===== config.mk =====
export PLATFORM = ihp-sg13g2
export DESIGN_NAME = leaf_port_arbiter_flat
export DESIGN_NICKNAME = d
export VERILOG_FILES = /design/src/rtl/leaf_port_arbiter_if.sv /design/src/rtl/leaf_port_arbiter.sv /design/src/flat_wrapper.sv
export SDC_FILE = /design/constraint.sdc
export NUM_CORES = 1
export LEC_CHECK = 0
export BUFFER_PORTS_ARGS = -buffer_cell sg13g2_buf_4
export CELL_PAD_IN_SITES_DETAIL_PLACEMENT = 0
export CELL_PAD_IN_SITES_GLOBAL_PLACEMENT = 1
export CORE_AREA = 22 22 85 88
export CTS_BUF_LIST = sg13g2_buf_16
export DETAILED_ROUTE_END_ITERATION = 8
export DIE_AREA = 0 0 107 110
export PLACE_DENSITY_LB_ADDON = 0.05
export RECOVER_POWER = 50
export SLEW_MARGIN = 10
export SYNTH_ARGS = -nofsm -noshare
export SYNTH_HDL_FRONTEND = slang
export SYNTH_SLANG_ARGS = --single-unit

===== constraint.sdc =====
create_clock -name clk -period 2.2 [get_ports clk]
set_input_delay 0.22 -clock clk [delete_from_list [all_inputs] [get_ports clk]]
set_output_delay 0.22 -clock clk [all_outputs]
set_load 0.1 [all_outputs]

===== src/rtl/leaf_port_arbiter_if.sv =====
// Handshake bundle between requesters, the shared leaf datapath and the response consumer.
// master = environment side (requesters, leaf, consumer); slave = leaf_port_arbiter.
interface leaf_port_arbiter_if #(
  parameter int NUM_REQ = 4,
  parameter int DATA_W  = 3
);
  localparam int ID_W = $clog2(NUM_REQ);

  logic [NUM_REQ-1:0]        req_valid;
  logic [NUM_REQ*DATA_W-1:0] req_data;
  logic [NUM_REQ-1:0]        req_ready;
  logic [DATA_W-1:0]         leaf_inn;
  logic [DATA_W-1:0]         leaf_out;
  logic                      rsp_valid;
  logic [DATA_W-1:0]         rsp_data;
  logic [ID_W-1:0]           rsp_id;
  logic                      rsp_ready;
  logic                      busy;

  modport master (
    output req_valid,
    output req_data,
    output leaf_out,
    output rsp_ready,
    input  req_ready,
    input  leaf_inn,
    input  rsp_valid,
    input  rsp_data,
    input  rsp_id,
    input  busy
  );

  modport slave (
    input  req_valid,
    input  req_data,
    input  leaf_out,
    input  rsp_ready,
    output req_ready,
    output leaf_inn,
    output rsp_valid,
    output rsp_data,
    output rsp_id,
    output busy
  );
endinterface


===== src/rtl/leaf_port_arbiter.sv =====
// Round-robin share of one combinational leaf among NUM_REQ requesters; 3+ cycles per op,
// response held until rsp_ready. `define ARB_PERF_CNT_EN adds xfer_cnt/stall_cnt.
module leaf_port_arbiter #(
  parameter int NUM_REQ = 4,
  parameter int DATA_W  = 3,
  parameter int CNT_W   = 16
) (
  input  logic               clk,
  input  logic               rst_n,
  leaf_port_arbiter_if.slave bus
`ifdef ARB_PERF_CNT_EN
  ,
  output logic [CNT_W-1:0]   xfer_cnt,
  output logic [CNT_W-1:0]   stall_cnt
`endif
);
  localparam int ID_W = $clog2(NUM_REQ);

  typedef enum logic [1:0] {
    IDLE  = 2'd0,
    ISSUE = 2'd1,
    RESP  = 2'd2
  } state_t;

  state_t              state_q, state_d;
  logic [ID_W-1:0]     rr_ptr_q, rr_ptr_d;
  logic [ID_W-1:0]     gnt_id_q, gnt_id_d;
  logic [DATA_W-1:0]   leaf_inn_q, leaf_inn_d;
  logic [DATA_W-1:0]   rsp_data_q, rsp_data_d;
  logic [ID_W-1:0]     rsp_id_q, rsp_id_d;
  logic                rsp_valid_q, rsp_valid_d;
  logic                busy_q, busy_d;

  logic                win_found;
  logic [ID_W-1:0]     win_id;
  logic [ID_W-1:0]     cand;
  logic [NUM_REQ-1:0]  grant;
  logic                rsp_hs;

  assign rsp_hs = (state_q == RESP) && bus.rsp_ready;

  // Search starts just after the last served requester, so it gets lowest priority next.
  always_comb begin
    win_found = 1'b0;
    win_id    = '0;
    cand      = '0;
    for (int k = 1; k <= NUM_REQ; k++) begin
      cand = ID_W'((int'(rr_ptr_q) + k) % NUM_REQ);
      if (!win_found && bus.req_valid[cand]) begin
        win_found = 1'b1;
        win_id    = cand;
      end
    end
  end

  always_comb begin
    state_d     = state_q;
    rr_ptr_d    = rr_ptr_q;
    gnt_id_d    = gnt_id_q;
    leaf_inn_d  = leaf_inn_q;
    rsp_data_d  = rsp_data_q;
    rsp_id_d    = rsp_id_q;
    rsp_valid_d = rsp_valid_q;
    grant       = '0;

    unique case (state_q)
      IDLE: begin
        if (win_found) begin
          grant[win_id] = 1'b1;
          leaf_inn_d    = bus.req_data[int'(win_id)*DATA_W +: DATA_W];
          gnt_id_d      = win_id;
          state_d       = ISSUE;
        end
      end
      ISSUE: begin
        rsp_data_d  = bus.leaf_out;
        rsp_id_d    = gnt_id_q;
        rsp_valid_d = 1'b1;
        state_d     = RESP;
      end
      RESP: begin
        if (rsp_hs) begin
          rsp_valid_d = 1'b0;
          rr_ptr_d    = gnt_id_q;
          state_d     = IDLE;
        end
      end
      default: begin
        state_d     = IDLE;
        rsp_valid_d = 1'b0;
      end
    endcase

    busy_d = (state_d != IDLE);
  end

  always_ff @(posedge clk or negedge rst_n) begin
    if (!rst_n) begin
      state_q     <= IDLE;
      rr_ptr_q    <= ID_W'(NUM_REQ - 1);
      gnt_id_q    <= '0;
      leaf_inn_q  <= '0;
      rsp_data_q  <= '0;
      rsp_id_q    <= '0;
      rsp_valid_q <= 1'b0;
      busy_q      <= 1'b0;
    end else begin
      state_q     <= state_d;
      rr_ptr_q    <= rr_ptr_d;
      gnt_id_q    <= gnt_id_d;
      leaf_inn_q  <= leaf_inn_d;
      rsp_data_q  <= rsp_data_d;
      rsp_id_q    <= rsp_id_d;
      rsp_valid_q <= rsp_valid_d;
      busy_q      <= busy_d;
    end
  end

  // Accept strobe is combinational, so it is masked while reset is asserted.
  assign bus.req_ready = grant & {NUM_REQ{rst_n}};
  assign bus.leaf_inn  = leaf_inn_q;
  assign bus.rsp_valid = rsp_valid_q;
  assign bus.rsp_data  = rsp_data_q;
  assign bus.rsp_id    = rsp_id_q;
  assign bus.busy      = busy_q;

`ifdef ARB_PERF_CNT_EN
  logic [CNT_W-1:0] xfer_cnt_q, xfer_cnt_d;
  logic [CNT_W-1:0] stall_cnt_q, stall_cnt_d;

  always_comb begin
    xfer_cnt_d  = xfer_cnt_q;
    stall_cnt_d = stall_cnt_q;
    if (rsp_hs && (xfer_cnt_q != '1)) begin
      xfer_cnt_d = xfer_cnt_q + CNT_W'(1);
    end
    if ((state_q == RESP) && !bus.rsp_ready && (stall_cnt_q != '1)) begin
      stall_cnt_d = stall_cnt_q + CNT_W'(1);
    end
  end

  always_ff @(posedge clk or negedge rst_n) begin
    if (!rst_n) begin
      xfer_cnt_q  <= '0;
      stall_cnt_q <= '0;
    end else begin
      xfer_cnt_q  <= xfer_cnt_d;
      stall_cnt_q <= stall_cnt_d;
    end
  end

  assign xfer_cnt  = xfer_cnt_q;
  assign stall_cnt = stall_cnt_q;
`endif

endmodule


===== src/flat_wrapper.sv =====
// flat-port wrapper written by rule: the top's interface ports become plain ports
module leaf_port_arbiter_flat 
#(
  parameter int NUM_REQ = 4,
  parameter int DATA_W  = 3,
  parameter int CNT_W   = 16
)
  (clk, rst_n, bus_req_valid, bus_req_data, bus_leaf_out, bus_rsp_ready, bus_req_ready, bus_leaf_inn, bus_rsp_valid, bus_rsp_data, bus_rsp_id, bus_busy);
  leaf_port_arbiter_if #(.NUM_REQ(NUM_REQ), .DATA_W(DATA_W)) bus_i ();
  input  logic clk;
  input  logic rst_n;
  input wire logic [$bits(bus_i.req_valid)-1:0] bus_req_valid;
  input wire logic [$bits(bus_i.req_data)-1:0] bus_req_data;
  input wire logic [$bits(bus_i.leaf_out)-1:0] bus_leaf_out;
  input wire logic [$bits(bus_i.rsp_ready)-1:0] bus_rsp_ready;
  output wire logic [$bits(bus_i.req_ready)-1:0] bus_req_ready;
  output wire logic [$bits(bus_i.leaf_inn)-1:0] bus_leaf_inn;
  output wire logic [$bits(bus_i.rsp_valid)-1:0] bus_rsp_valid;
  output wire logic [$bits(bus_i.rsp_data)-1:0] bus_rsp_data;
  output wire logic [$bits(bus_i.rsp_id)-1:0] bus_rsp_id;
  output wire logic [$bits(bus_i.busy)-1:0] bus_busy;
  assign bus_i.req_valid = bus_req_valid;
  assign bus_i.req_data = bus_req_data;
  assign bus_i.leaf_out = bus_leaf_out;
  assign bus_i.rsp_ready = bus_rsp_ready;
  assign bus_req_ready = bus_i.req_ready;
  assign bus_leaf_inn = bus_i.leaf_inn;
  assign bus_rsp_valid = bus_i.rsp_valid;
  assign bus_rsp_data = bus_i.rsp_data;
  assign bus_rsp_id = bus_i.rsp_id;
  assign bus_busy = bus_i.busy;
  leaf_port_arbiter #(.NUM_REQ(NUM_REQ), .DATA_W(DATA_W), .CNT_W(CNT_W)) u_core (.clk(clk), .rst_n(rst_n), .bus(bus_i));
endmodule

# == Word level (Yosys, flattened, before mapping) ==
# Cells that the tools add are included.
# W data, S select, Z words.
# totals
inputBits,22
register_bits,16
elab_cells,63
# op_classes
n_mul,1
addsub,4
order_cmp,6
shift,1
bitwise_logic,2
eq_ne,3
reduce_logical,13
mux,25
# ops
op,n
$shiftx A12 B32 Y3,1
$lt A2 B3 Y1 const B,5
$mux W2,6
$mux W1,10
$bmux W1 S2,4
$mux W4,2
$pmux W2 S3,1
$reduce_and A2 Y1,3
$logic_and A1 B1 Y1,5
$add A2 B1 Y2 const B,2
$add A2 B2 Y2 const B,2
$and A4 B4 Y4,1
$mul A2 B2 Y4 const B,1
$logic_not A1 Y1,3
$pmux W1 S3,1
$demux W1 S2,1
$eq A2 B1 Y1 const B,1
$eq A2 B2 Y1 const B,1
$ge A2 B1 Y1 const B,1
$logic_not A2 Y1,1
$ne A2 B1 Y1 const B,1
$reduce_bool A2 Y1,1
$not A1 Y1,1

# == Longest topological paths before layout ==
# Gate-level depths: netlist of run 1.
# logic_depth
depth_word,20
depth_mapped,6

# == Least setup slack after synthesis of run 1 ==
# OpenSTA, ideal clock, no wires.
# synth_timing
kind,input to output
from,in bus_req_valid[1]
to,out bus_req_ready[0]
arrival_time_ns,1.944
path_stages,4
slack_ns,0.036
required_ns,1.980
cell_sequence,o21ai_1 -> nand3_1 -> buf_4 -> nor4_1
# synth_between
elab_chain_cells,19
word_cells_on_any_way,30
# synth_lines
item,line_no,source
start: declaration,flat_wrapper.sv:12,input wire logic [$bits(bus_i.req_valid)-1:0] bus_req_valid;
$bmux W1 S2,leaf_port_arbiter.sv:49,if (!win_found && bus.req_valid[cand]) begin
$mux W1 (implied by the code),leaf_port_arbiter.sv:49,
$mux W1,leaf_port_arbiter.sv:49,
$logic_not A1 Y1,leaf_port_arbiter.sv:49,
$logic_and A1 B1 Y1,leaf_port_arbiter.sv:49,
$mux W1,leaf_port_arbiter.sv:49,
$logic_not A1 Y1,leaf_port_arbiter.sv:49,
$logic_and A1 B1 Y1,leaf_port_arbiter.sv:49,
(+3 left out),-,
$mux W2,leaf_port_arbiter.sv:49,
$lt A2 B3 Y1 (implied by the code) or $ge A2 B1 Y1 (tied branches),leaf_port_arbiter.sv:69,grant[win_id] = 1'b1;
$logic_and A1 B1 Y1 (implied by the code),leaf_port_arbiter.sv:69,
$mux W1 (implied by the code),leaf_port_arbiter.sv:69,
$demux W1 S2,leaf_port_arbiter.sv:69,
$mux W4 *,leaf_port_arbiter.sv:68,if (win_found) begin
$mux W4 *,leaf_port_arbiter.sv:66,unique case (state_q)
$and A4 B4 Y4 *,leaf_port_arbiter.sv:120,assign bus.req_ready = grant & {NUM_REQ{rst_n}};
end: declaration,flat_wrapper.sv:16,output wire logic [$bits(bus_i.req_ready)-1:0] bus_req_ready;
# Mark *: on every way between the ends. The rest lies on a longest branch, timed or not. The select of a mux whose other input is x is not followed.

# == Final worst setup path of run 1 ==
# Same ends and word-level chain as after synthesis.

==> summary.md, run 1 <==
| Metric | Value |
|---|---|
| Max IR drop VDD | 3110 uV |
| Initial detailed-routing violation count | 27 |
| Count of endpoints failing setup in the final report | 0 |
| Gates resized, CTS repair | 0 |
| Unrepaired setup endpoints after global routing | false |
| All-Layer GR Usage | 4.03% |
| Cells after synthesis | 85 |
| Number of antenna-violating nets in the routed design | 0 |
| Power Dens Cells | 830 nW/um^2 |
| Via count | 725 |
| Clock input transition at the sequential cells of the worst setup and hold paths | 0.02 ns |
| Clock H-tree levels | 2 |
| Final WL | 3260 um |
| Max-capacitance violation count | 0 |
| Post-CTS setup buffer count | 0 |
| Total half-perimeter wirelength after legalization and detailed placement | 2770 um |
| Class of the most critical hold timing path | in2reg |
| Arrival time of data at the critical path endpoint | 1.23 ns |
| Maximum fanout encountered on the critical timing path | 7 |
| Count of yosys warnings during synthesis | 1 |
| Die outline width | 107 um |
| Starting Density | 37.7% |
| I/O pin total | 36 |
| Cell types with the highest counts after synthesis | 16 x sg13g2_dfrbpq_1, 9 x sg13g2_and2_1, 7 x sg13g2_o21ai_1 |
| Max-slew violations | 0 |
| # diodes | 0 |
| Hold buffer count at CTS | 0 |
| Proportion of layout cells with a drive suffix above 1 | 32.3% |
| Type of origin of the critical path | input pin |
| Largest area contributor in the synthesized netlist | sg13g2_dfrbpq_1 |
| Sequential cell area fraction in the yosys report | 51.5% |
| Global-route congestion overflow total | 0 |
| Share of the clock period used by the worst path | 66.0% |
| Run status | finished, final reports clean |
| Buffer type at the clock tree root | sg13g2_buf_16 |
| Routed length per instance | 25.7 um |
| Number of nets at the end of the flow | 151 |
| Vertical die dimension | 110 um |
| Setup TNS | 0 ns |
| Total iterations of the first detailed-routing run | 4 |
| Via count of the first global-routing pass | 779 |
| Top cell type's share of synthesized area | 51.5% |
| Area Overhead vs Synth | 46.4% |
| Max-fanout violation count | 0 |
| Vias per cell | 5.71 |
| Net count after synthesis | 107 |
| Worst setup path class | in2out |
| Fin Clk Skew | 0.00154 ns |
| Worst-case clock buffer depth | 2 |
| Cells taking the most area after synthesis | sg13g2_dfrbpq_1 51%, sg13g2_mux2_1 6.0%, sg13g2_a221oi_1 5.7%, sg13g2_and2_1 5.4%, sg13g2_o21ai_1 4.2% |
| Normalized max-slew margin | 83.0% |
| Number of buffers added on ports | 35 |
| Worst-skew pair later-pin latency | 0.13 ns |
| Number of CTS-inserted buffers | 5 |
| Netlist area before placement | 1520 um^2 |
| Synthesized area divided by synthesized cell count | 17.9 um^2 |
| TritonCTS Sinks | 16 |
| Post-layout power | 1.85 mW |
| Actual slew at the worst max-slew pin | 0.427 ns |
| Leakage power of the design | 131 nW |
| Crit path required time | 1.98 ns |
| Achievable clock frequency | 689 MHz |
| First-pass GRT wire length | 4950 um |
| Dominant register cell in the synthesized netlist | sg13g2_dfrbpq_1 |
| Well tap count | 0 |
| CTS tree | done |
| Maximum number of pins on one net before global-route repair | 9 |
| Std-Cell Core Area | 4040 um^2 |
| Kind of end point of the critical path | output port |
| Area of the die | 11800 um^2 |
| Top-count cell post-synth | sg13g2_dfrbpq_1 |
| Distinct cell type count of the synthesized netlist | 22 |
| Initial antenna violation count | 0 |
| Number of remaining DRC errors | 0 |
| Count of standard-cell rows | 17 |
| Final Wtd Congestion | 0.521 |
| Shortest clock period the worst path allows after layout | 1.45 ns |
| Hold Fails Final Rpt | 0 |
| Seq cells post-synth | 16 |
==> layout by cell type (no fill, tap or decap), drive strengths merged <==
master  synthesis  final
nand3b          2      2
inv             5      5
and2            9      9
or2             1      1
dfrbpq         16     16
nor4            2      2
nor2            5      5
a221oi          6      6
nand3           2      2
nor3            1      1
a22oi           3      3
nor2b           2      2
nand2           5      5
mux2            6      6
buf             2     44
a21o            3      3
and4            2      2
a21oi           1      1
o21ai           7      7
nand2b          5      5
==> worst paths after layout <==
path	startpoint	endpoint	slack [ns]	depth (start not counted)
setup / recovery	bus_req_valid[1]	bus_req_ready[0]	0.75	5
hold / removal	bus_rsp_ready	u_core.state_q[1]$_DFF_PN0_	0.27	2
setup reg to reg	u_core.rr_ptr_q[0]$_DFFE_PN1P_	u_core.bus.leaf_inn[2]$_DFFE_PN0P_	1.06	6
hold reg to reg	u_core.gnt_id_q[1]$_DFFE_PN0P_	u_core.rr_ptr_q[1]$_DFFE_PN1P_	0.29	1
max in group asynchronous	rst_n	u_core.state_q[0]$_DFF_PN0_	1.53	2
min in group asynchronous	rst_n	u_core.bus.busy$_DFF_PN0_	0.40	1
==> final cells by class <==
cell class	count	area (um^2)
clock buffer	5	227
timing repair buffer	39	508
inverter	5	27.2
sequential	16	784
fill	232	1810
multi-input combinational	62	682
==> layer usage <==
layer	track usage, %	routed length (um)	share of wire, %
Metal2	10.5	1870	57
Metal3	6.05	1380	42
Metal4	0	13	0.40
Metal5	0	0	0
==> state kept, by name, summed over array words and instances, names as in the netlist <==
register	cells
u_core.bus.busy	1
u_core.bus.leaf_inn	3
u_core.bus.rsp_data	3
u_core.bus.rsp_id	2
u_core.bus.rsp_valid	1
u_core.gnt_id_q	2
u_core.rr_ptr_q	2
u_core.state_q	2
==> power breakdown <==
group          total, mW  internal [mW]  switching [mW]
Combinational      0.767          0.246           0.522
Clock              0.423          0.330          0.0937
Sequential         0.660          0.598          0.0611
Total               1.85           1.17           0.676
==> critical path: stages <==
cell and delay, ns:
sg13g2_buf_4 0.07, sg13g2_o21ai_1 0.26, sg13g2_nand3_1 0.25, sg13g2_nor4_1 0.22, sg13g2_buf_4 0.22
==> logic make-up after synthesis <==
kind of cell / synth area share, %
flip-flops: 51.5
multiplexers: 7.27
AO/OA/AOI/OAI: 15.1
buffers and inverters: 3.70
AND/OR/NAND/NOR: 22.4
==> stage by stage <==
step                cell area, um^2  worst slack [ns]  hold slack (ns)  std cells  util, %
floorplan                      1520            0.0355            0.269         85        -
global placement               2030             0.788            0.288        122     50.2
detailed placement             2030             0.731            0.292        122     50.2
CTS                            2260             0.726            0.265        127     55.9
global route                   2230             0.615            0.274        127     55.1
finish                         2230             0.749            0.274        127     55.1
No activity file was read; power rests on OpenSTA's default activity.
==> run 2, diff against run 1 <==
Settings changed: CORE_AREA 22 22 85 88 to unset, CORE_MARGIN set to 22, CORE_UTILIZATION set to 34, DIE_AREA 0 0 107 110 to unset.
Clock period 2.2 ns to 1.3 ns, I/O delays scaled along.
==> summary.md, run 2 (synthesized netlist as in run 1, its figures left out) <==
| Metric | Value |
|---|---|
| Run status | finished, final reports clean |
| Number of CTS-inserted buffers | 5 (unchanged) |
| Proportion of layout cells with a drive suffix above 1 | 33.1% (+0.79 points) |
| Worst setup path class | reg2out |
| Buffer type at the clock tree root | sg13g2_buf_16 |
| Clock input transition at the sequential cells of the worst setup and hold paths | 0.02 ns (about the same) |
| TritonCTS Sinks | 16 (unchanged) |
| Final WL | 3230 um (-1.0%) |
| CTS tree | done |
| Share of the clock period used by the worst path | 91.8% |
| Total half-perimeter wirelength after legalization and detailed placement | 2760 um (-0.39%) |
| Finished Layout Cells | 130 (+2.4%) |
| Most frequent standard cell in the layout excluding fill and tap cells | sg13g2_buf_4 |
| Worst-case clock buffer depth | 2 (unchanged) |
| Shortest clock period the worst path allows after layout | 1.19 ns |
| Final Wtd Congestion | 0.520 (-0.33%) |
| Die outline width | 111 um (+3.7%) |
| I/O pin total | 36 (unchanged) |
| Max IR drop VDD | 7100 uV (+130%) |
| Count of endpoints failing setup in the final report | 0 (unchanged) |
| Commonest non-fill, non-tap cells in the layout | 29 x sg13g2_buf_4, 16 x sg13g2_dfrbpq_1, 12 x sg13g2_buf_1 |
| Initial detailed-routing violation count | 30 (+11%) |
| Total area of multi-input combinational cells | 706 um^2 (+3.5%) |
| Maximum fanout encountered on the critical timing path | 6 (-1) |
| Max-slew violations | 0 (unchanged) |
| Max-fanout violation count | 0 (unchanged) |
| First-pass GRT wire length | 5210 um (+5.4%) |
| Area of the die | 12300 um^2 (+4.5%) |
| Count of standard-cell rows | 17 (unchanged) |
| # diodes | 0 (unchanged) |
| Leakage power of the design | 144 nW (+9.7%) |
| Global-route congestion overflow total | 0 (unchanged) |
| Arrival time of data at the critical path endpoint | 1.06 ns (-0.17 ns) |
| Total iterations of the first detailed-routing run | 4 (unchanged) |
| Number of antenna-violating nets in the routed design | 0 (unchanged) |
| Clock H-tree levels | 2 (unchanged) |
| Metal3 Resource Use GR | 5.82% (-0.23 points) |
| Unrepaired setup endpoints after global routing | false |
| Achievable clock frequency | 838 MHz |
| Kind of end point of the critical path | output port |
| Power Dens Cells | 1380 nW/um^2 (+66%) |
| Routed length per instance | 24.8 um (-3.3%) |
| Actual slew at the worst max-slew pin | 0.435 ns (+0.00764 ns) |
| Max-capacitance violation count | 0 (unchanged) |
| Worst-skew pair later-pin latency | 0.13 ns (about the same) |
| Std-Cell Core Area | 4290 um^2 (+6.1%) |
| All-Layer GR Usage | 4.00% (-0.025 points) |
| Metal2 Resource Use GR | 10.8% (+0.30 points) |
| Post-layout power | 3.15 mW (+70%) |
| Hold buffer count at CTS | 0 (unchanged) |
| Maximum number of pins on one net before global-route repair | 9 (unchanged) |
| Area Overhead vs Synth | 49.5% |
| Via count | 735 (+1.4%) |
| Vertical die dimension | 111 um (+0.83%) |
| Number of fillers in the final layout | 251 (+8.2%) |
| Normalized max-slew margin | 82.7% (-0.30 points) |
| Register area | 784 um^2 (unchanged) |
| Starting Density | 35.5% (-2.2 points) |
| Fin Clk Skew | 0.000621 ns (-0.000923 ns) |
| Number of remaining DRC errors | 0 (unchanged) |
| Number of buffers added on ports | 35 (unchanged) |
| Initial antenna violation count | 0 (unchanged) |
| Via count of the first global-routing pass | 804 (+3.2%) |
| Hold Fails Final Rpt | 0 (unchanged) |
| Vias per cell | 5.65 (-0.96%) |
| Well tap count | 0 (unchanged) |
| Class of the most critical hold timing path | in2reg |
| Crit path required time | 1.17 ns (-0.81 ns) |
| Global-route Metal4 utilization | 0% (unchanged) |
| Number of nets at the end of the flow | 154 (+2.0%) |
| Type of origin of the critical path | register |
| Top Usage Layer GRT | Metal2 |
| Cell count after placement | 123 (+0.82%) |
-- run 2: changes by cell type in the layout (fill, tap and decap cells not counted), sizes merged --
| cell | delta |
|---|---|
| buf | +3 |
-- run 2: per-stage QoR --
stage | util [%] | TNS, ns | area, um^2 | setup WS, ns | hold WS, ns
floorplan | - | -0.119 | 1540 | -0.119 | 0.224
global placement | 47.9 | 0 | 2060 | 0.123 | 0.297
detailed placement | 47.9 | 0 | 2060 | 0.0998 | 0.298
CTS | 53.7 | 0 | 2300 | 0.0772 | 0.188
global route | 53.1 | 0 | 2280 | 0.0109 | 0.193
finish | 53.1 | 0 | 2280 | 0.107 | 0.195
-- run 2: final timing paths --
path / from / to / slack (ns) / cells after the start
min reg2reg: u_core.bus.leaf_inn[2]$_DFFE_PN0P_ / u_core.bus.leaf_inn[2]$_DFFE_PN0P_ / 0.30 / 2
min: bus_leaf_out[1] / u_core.bus.rsp_data[1]$_DFFE_PN0P_ / 0.19 / 2
min in group asynchronous: rst_n / u_core.bus.leaf_inn[1]$_DFFE_PN0P_ / 0.30 / 1
max reg2reg: u_core.rr_ptr_q[0]$_DFFE_PN1P_ / u_core.bus.leaf_inn[0]$_DFFE_PN0P_ / 0.20 / 7
max: u_core.rr_ptr_q[0]$_DFFE_PN1P_ / bus_req_ready[0] / 0.11 / 6
max in group asynchronous: rst_n / u_core.rr_ptr_q[1]$_DFFE_PN1P_ / 0.76 / 2
-- run 2: timing repair --
item,in CTS,in global routing
gates cloned,0,0
endpoints found under the setup margin,1,2
gates resized for setup,0,2
pin swaps,1,0
setup buffers,2,0
-- run 2: metal layers --
layer / up-vias / wire length (um)
Metal1: 418 / -
Metal2: 313 / 1860
Metal3: 4 / 1350
Metal5: - / 0
Metal4: 0 / 7
-- run 2: power breakdown --
group	total, mW	internal (mW)	switching, mW
Combinational	1.31	0.419	0.891
Clock	0.716	0.558	0.158
Sequential	1.12	1.01	0.106
-- run 2: critical path: stages, from the launching register on --
cell and delay [ns]:
sg13g2_dfrbpq_1 0.18, sg13g2_and2_1 0.09, sg13g2_o21ai_1 0.12, sg13g2_nand3_1 0.11
sg13g2_buf_4 0.11, sg13g2_nor4_2 0.17, sg13g2_buf_8 0.15
-- run 2: layout make-up --
| type | count | share of cell area (%) |
|---|---|---|
| Clock buffer | 5 | 9.97 |
| Inverter | 5 | 1.20 |
| Sequential cell | 16 | 34.4 |
| Timing Repair Buffer | 42 | 23.4 |
| Multi-Input combinational cell | 62 | 31.0 |
==> run 3, diff against run 2 <==
Settings changed: PLACE_DENSITY set to 0.82, PLACE_DENSITY_LB_ADDON 0.05 to unset.
==> summary.md, run 3 (synthesized netlist as in run 1, its figures left out) <==
| Metric | Value |
|---|---|
| Run status | finished, final reports clean |
| Worst setup slack for register-to-register paths | 0.13 ns (-0.07 ns) |
| Clock input transition at the sequential cells of the worst setup and hold paths | 0.02 ns (about the same) |
| Commonest non-fill, non-tap cells in the layout | 24 x sg13g2_buf_4, 17 x sg13g2_buf_1, 16 x sg13g2_dfrbpq_1 |
| Routed length on Metal2 | 1610 um (-14%) |
| Class of the most critical hold timing path | in2reg |
| Power Dens Cells | 1390 nW/um^2 (+0.47%) |
| Worst-skew pair later-pin latency | 0.13 ns (about the same) |
| Psw | 1.17 mW (+1.4%) |
| Max IR drop VDD | 8000 uV (+13%) |
| Max-slew violations | 0 (unchanged) |
| # diodes | 0 (unchanged) |
| Via count of the first global-routing pass | 841 (+4.6%) |
| Clock network fraction of design power | 23.3% (+0.5 points) |
| Unrepaired setup endpoints after global routing | false |
| Maximum number of pins on one net before global-route repair | 9 (unchanged) |
| Initial antenna violation count | 0 (unchanged) |
| Series of cell instances along the critical path | and2_1 -> o21ai_1 -> nand3_1 -> buf_4 -> and4_2 -> buf_4 |
| Arrival time of data at the critical path endpoint | 1.10 ns (+0.04 ns) |
| Total half-perimeter wirelength after legalization and detailed placement | 2810 um (+2.1%) |
| Achievable clock frequency | 811 MHz (-3.3%) |
| Number of remaining DRC errors | 0 (unchanged) |
| Vias per cell | 5.86 (+3.7%) |
| I/O pin total | 36 (unchanged) |
| Number of buffers added on ports | 35 (unchanged) |
| CTS tree | done |
| Routed length per instance | 25.6 um (+3.3%) |
| Worst R2R Path Depth | 7 (unchanged) |
| Starting Density | 35.5% (unchanged) |
| Worst Slack Setup Final | 0.0665 ns (-0.0406 ns) |
| Worst setup path endpoint | bus_req_ready[1] |
| Amount of wire on Metal3 after detailed routing | 1710 um (+26%) |
| Final WL | 3330 um (+3.3%) |
| Crit-path slowest cell | sg13g2_dfrbpq_1 |
| Normalized max-slew margin | 82.4% (-0.21 points) |
| Std-Cell Core Area | 4290 um^2 (unchanged) |
| Maximum fanout encountered on the critical timing path | 4 (-2) |
| Well tap count | 0 (unchanged) |
| Worst-case clock buffer depth | 2 (unchanged) |
| Actual slew at the worst max-slew pin | 0.440 ns (+0.00531 ns) |
| Post-Place Cell Area | 2060 um^2 (unchanged) |
| Int Power | 1.94 mW (-2.6%) |
| Metal4 Routed Length | 9 um (+29%) |
| All-Layer GR Usage | 4.19% (+0.19 points) |
| Reg2Reg Capture Point | u_core.bus.leaf_inn[0]$_DFFE_PN0P_ |
| Fin Clk Skew | 0.00135 ns (+0.000732 ns) |
| Max-capacitance violation count | 0 (unchanged) |
| Number of fillers in the final layout | 236 (-6.0%) |
| Placement Setup Slack | 0.0713 ns (-0.0284 ns) |
| Final Wtd Congestion | 0.585 (+13%) |
| Most common cell type on the critical path | sg13g2_buf_4 |
| Most frequent standard cell in the layout excluding fill and tap cells | sg13g2_buf_4 |
| Crit path required time | 1.17 ns (about the same) |
| Clock H-tree levels | 2 (unchanged) |
| Count of endpoints failing setup in the final report | 0 (unchanged) |
| Area of the die | 12300 um^2 (unchanged) |
| Sw Ratio | 37.7% (+0.94 points) |
| Count of standard-cell rows | 17 (unchanged) |
| Shortest clock period the worst path allows after layout | 1.23 ns (+0.0406 ns) |
| Via count | 762 (+3.7%) |
| Hold Fails Final Rpt | 0 (unchanged) |
| Number of CTS-inserted buffers | 5 (unchanged) |
| Hold buffer count at CTS | 0 (unchanged) |
| Type of origin of the critical path | register |
| Start of the worst register-to-register path | u_core.rr_ptr_q[0]$_DFFE_PN1P_ |
| Share of the clock period used by the worst path | 94.9% (+3.1 points) |
| Global-route congestion overflow total | 0 (unchanged) |
| Proportion of layout cells with a drive suffix above 1 | 29.2% (-3.8 points) |
| Max-fanout violation count | 0 (unchanged) |
| Number of antenna-violating nets in the routed design | 0 (unchanged) |
| Kind of end point of the critical path | output port |
| First-pass GRT wire length | 5350 um (+2.6%) |
| Number of nets at the end of the flow | 154 (unchanged) |
| Source of the worst hold timing path | bus_rsp_ready |
| CP Launch Point | u_core.rr_ptr_q[0]$_DFFE_PN1P_ |
| Area Overhead vs Synth | 47.1% |
| Vertical die dimension | 111 um (unchanged) |
| Delay of the slowest cell on the worst path | 0.20 ns (+0.02 ns) |
| Post-layout power | 3.11 mW (-1.1%) |
| Buffer type at the clock tree root | sg13g2_buf_16 |
| Leakage power of the design | 149 nW (+3.6%) |
| Die outline width | 111 um (unchanged) |
| Final cell area excluding filler cells | 2240 um^2 (-1.6%) |
| Worst setup path class | reg2out |
| Initial detailed-routing violation count | 57 (+90%) |
| Finished Layout Cells | 130 (unchanged) |
| TritonCTS Sinks | 16 (unchanged) |
| Total iterations of the first detailed-routing run | 4 (unchanged) |
| Combinational share of power | 40.7% (-0.9 points) |
| Worst hold-check slack | 0.187 ns (-0.00740 ns) |
| Relative contribution of sequential cells to total power | 35.9% (+0.3 points) |
| Cell count after placement | 123 (unchanged) |
[run 3: per-layer routing]
metal	GRT usage [%]	share of wire [%]	up-vias
Metal1	-	-	414
Metal2	9.45	48	346
Metal3	7.49	51	2
Metal4	0	0.27	0
Metal5	0	0	-
[run 3: repair_timing]
action,in CTS,in global routing
resized for setup,0,2
setup buffers,2,0
setup endpoints to repair,1,2
pin swaps,1,1
[run 3: worst min-delay path by stage]
stage,end,slack [ns],cells past startpoint
after floorplan,u_core.state_q[1]$_DFF_PN0_,0.22,1
after detailed placement,u_core.rr_ptr_q[0]$_DFFE_PN1P_,0.30,1
after CTS,u_core.rr_ptr_q[0]$_DFFE_PN1P_,0.18,1
final,u_core.state_q[1]$_DFF_PN0_,0.19,2
after global placement,u_core.bus.leaf_inn[2]$_DFFE_PN0P_,0.30,2
after global routing,u_core.bus.rsp_data[1]$_DFFE_PN0P_,0.19,2
[run 3: layout make-up]
cell class                 count  area (um^2)  area share, %
timing repair buffer          42          495           22.1
sequential                    16          784           35.0
clock buffer                   5          227           10.1
inverter                       5         27.2           1.22
multi-input combinational     62          706           31.5
[run 3: power by group through the flow]
stage          Combinational [mW]  Clock (mW)  Sequential, mW
4_1_cts                      1.37       0.737            1.13
2_1_floorplan               0.513           0            1.61
3_3_place_gp                 1.33           0            1.12
3_5_place_dp                 1.35           0            1.13
6_report                     1.27       0.725            1.12
5_1_grt                      1.35       0.761            1.14
[run 3: critical path: cells and delay by family, from the launching register on]
family / cells / cell delay [ns]
AOI/OAI and AO/OA: 1 / 0.09
DFF: 1 / 0.20
and+or+nand+nor: 3 / 0.39
buffers and inverters: 2 / 0.29
[run 3: metrics by stage]
stage | setup TNS, ns | util, %
after floorplan | -0.119 | -
after global placement | 0 | 47.9
after detailed placement | 0 | 47.9
after CTS | 0 | 53.7
after global routing | 0 | 52.2
final | 0 | 52.2
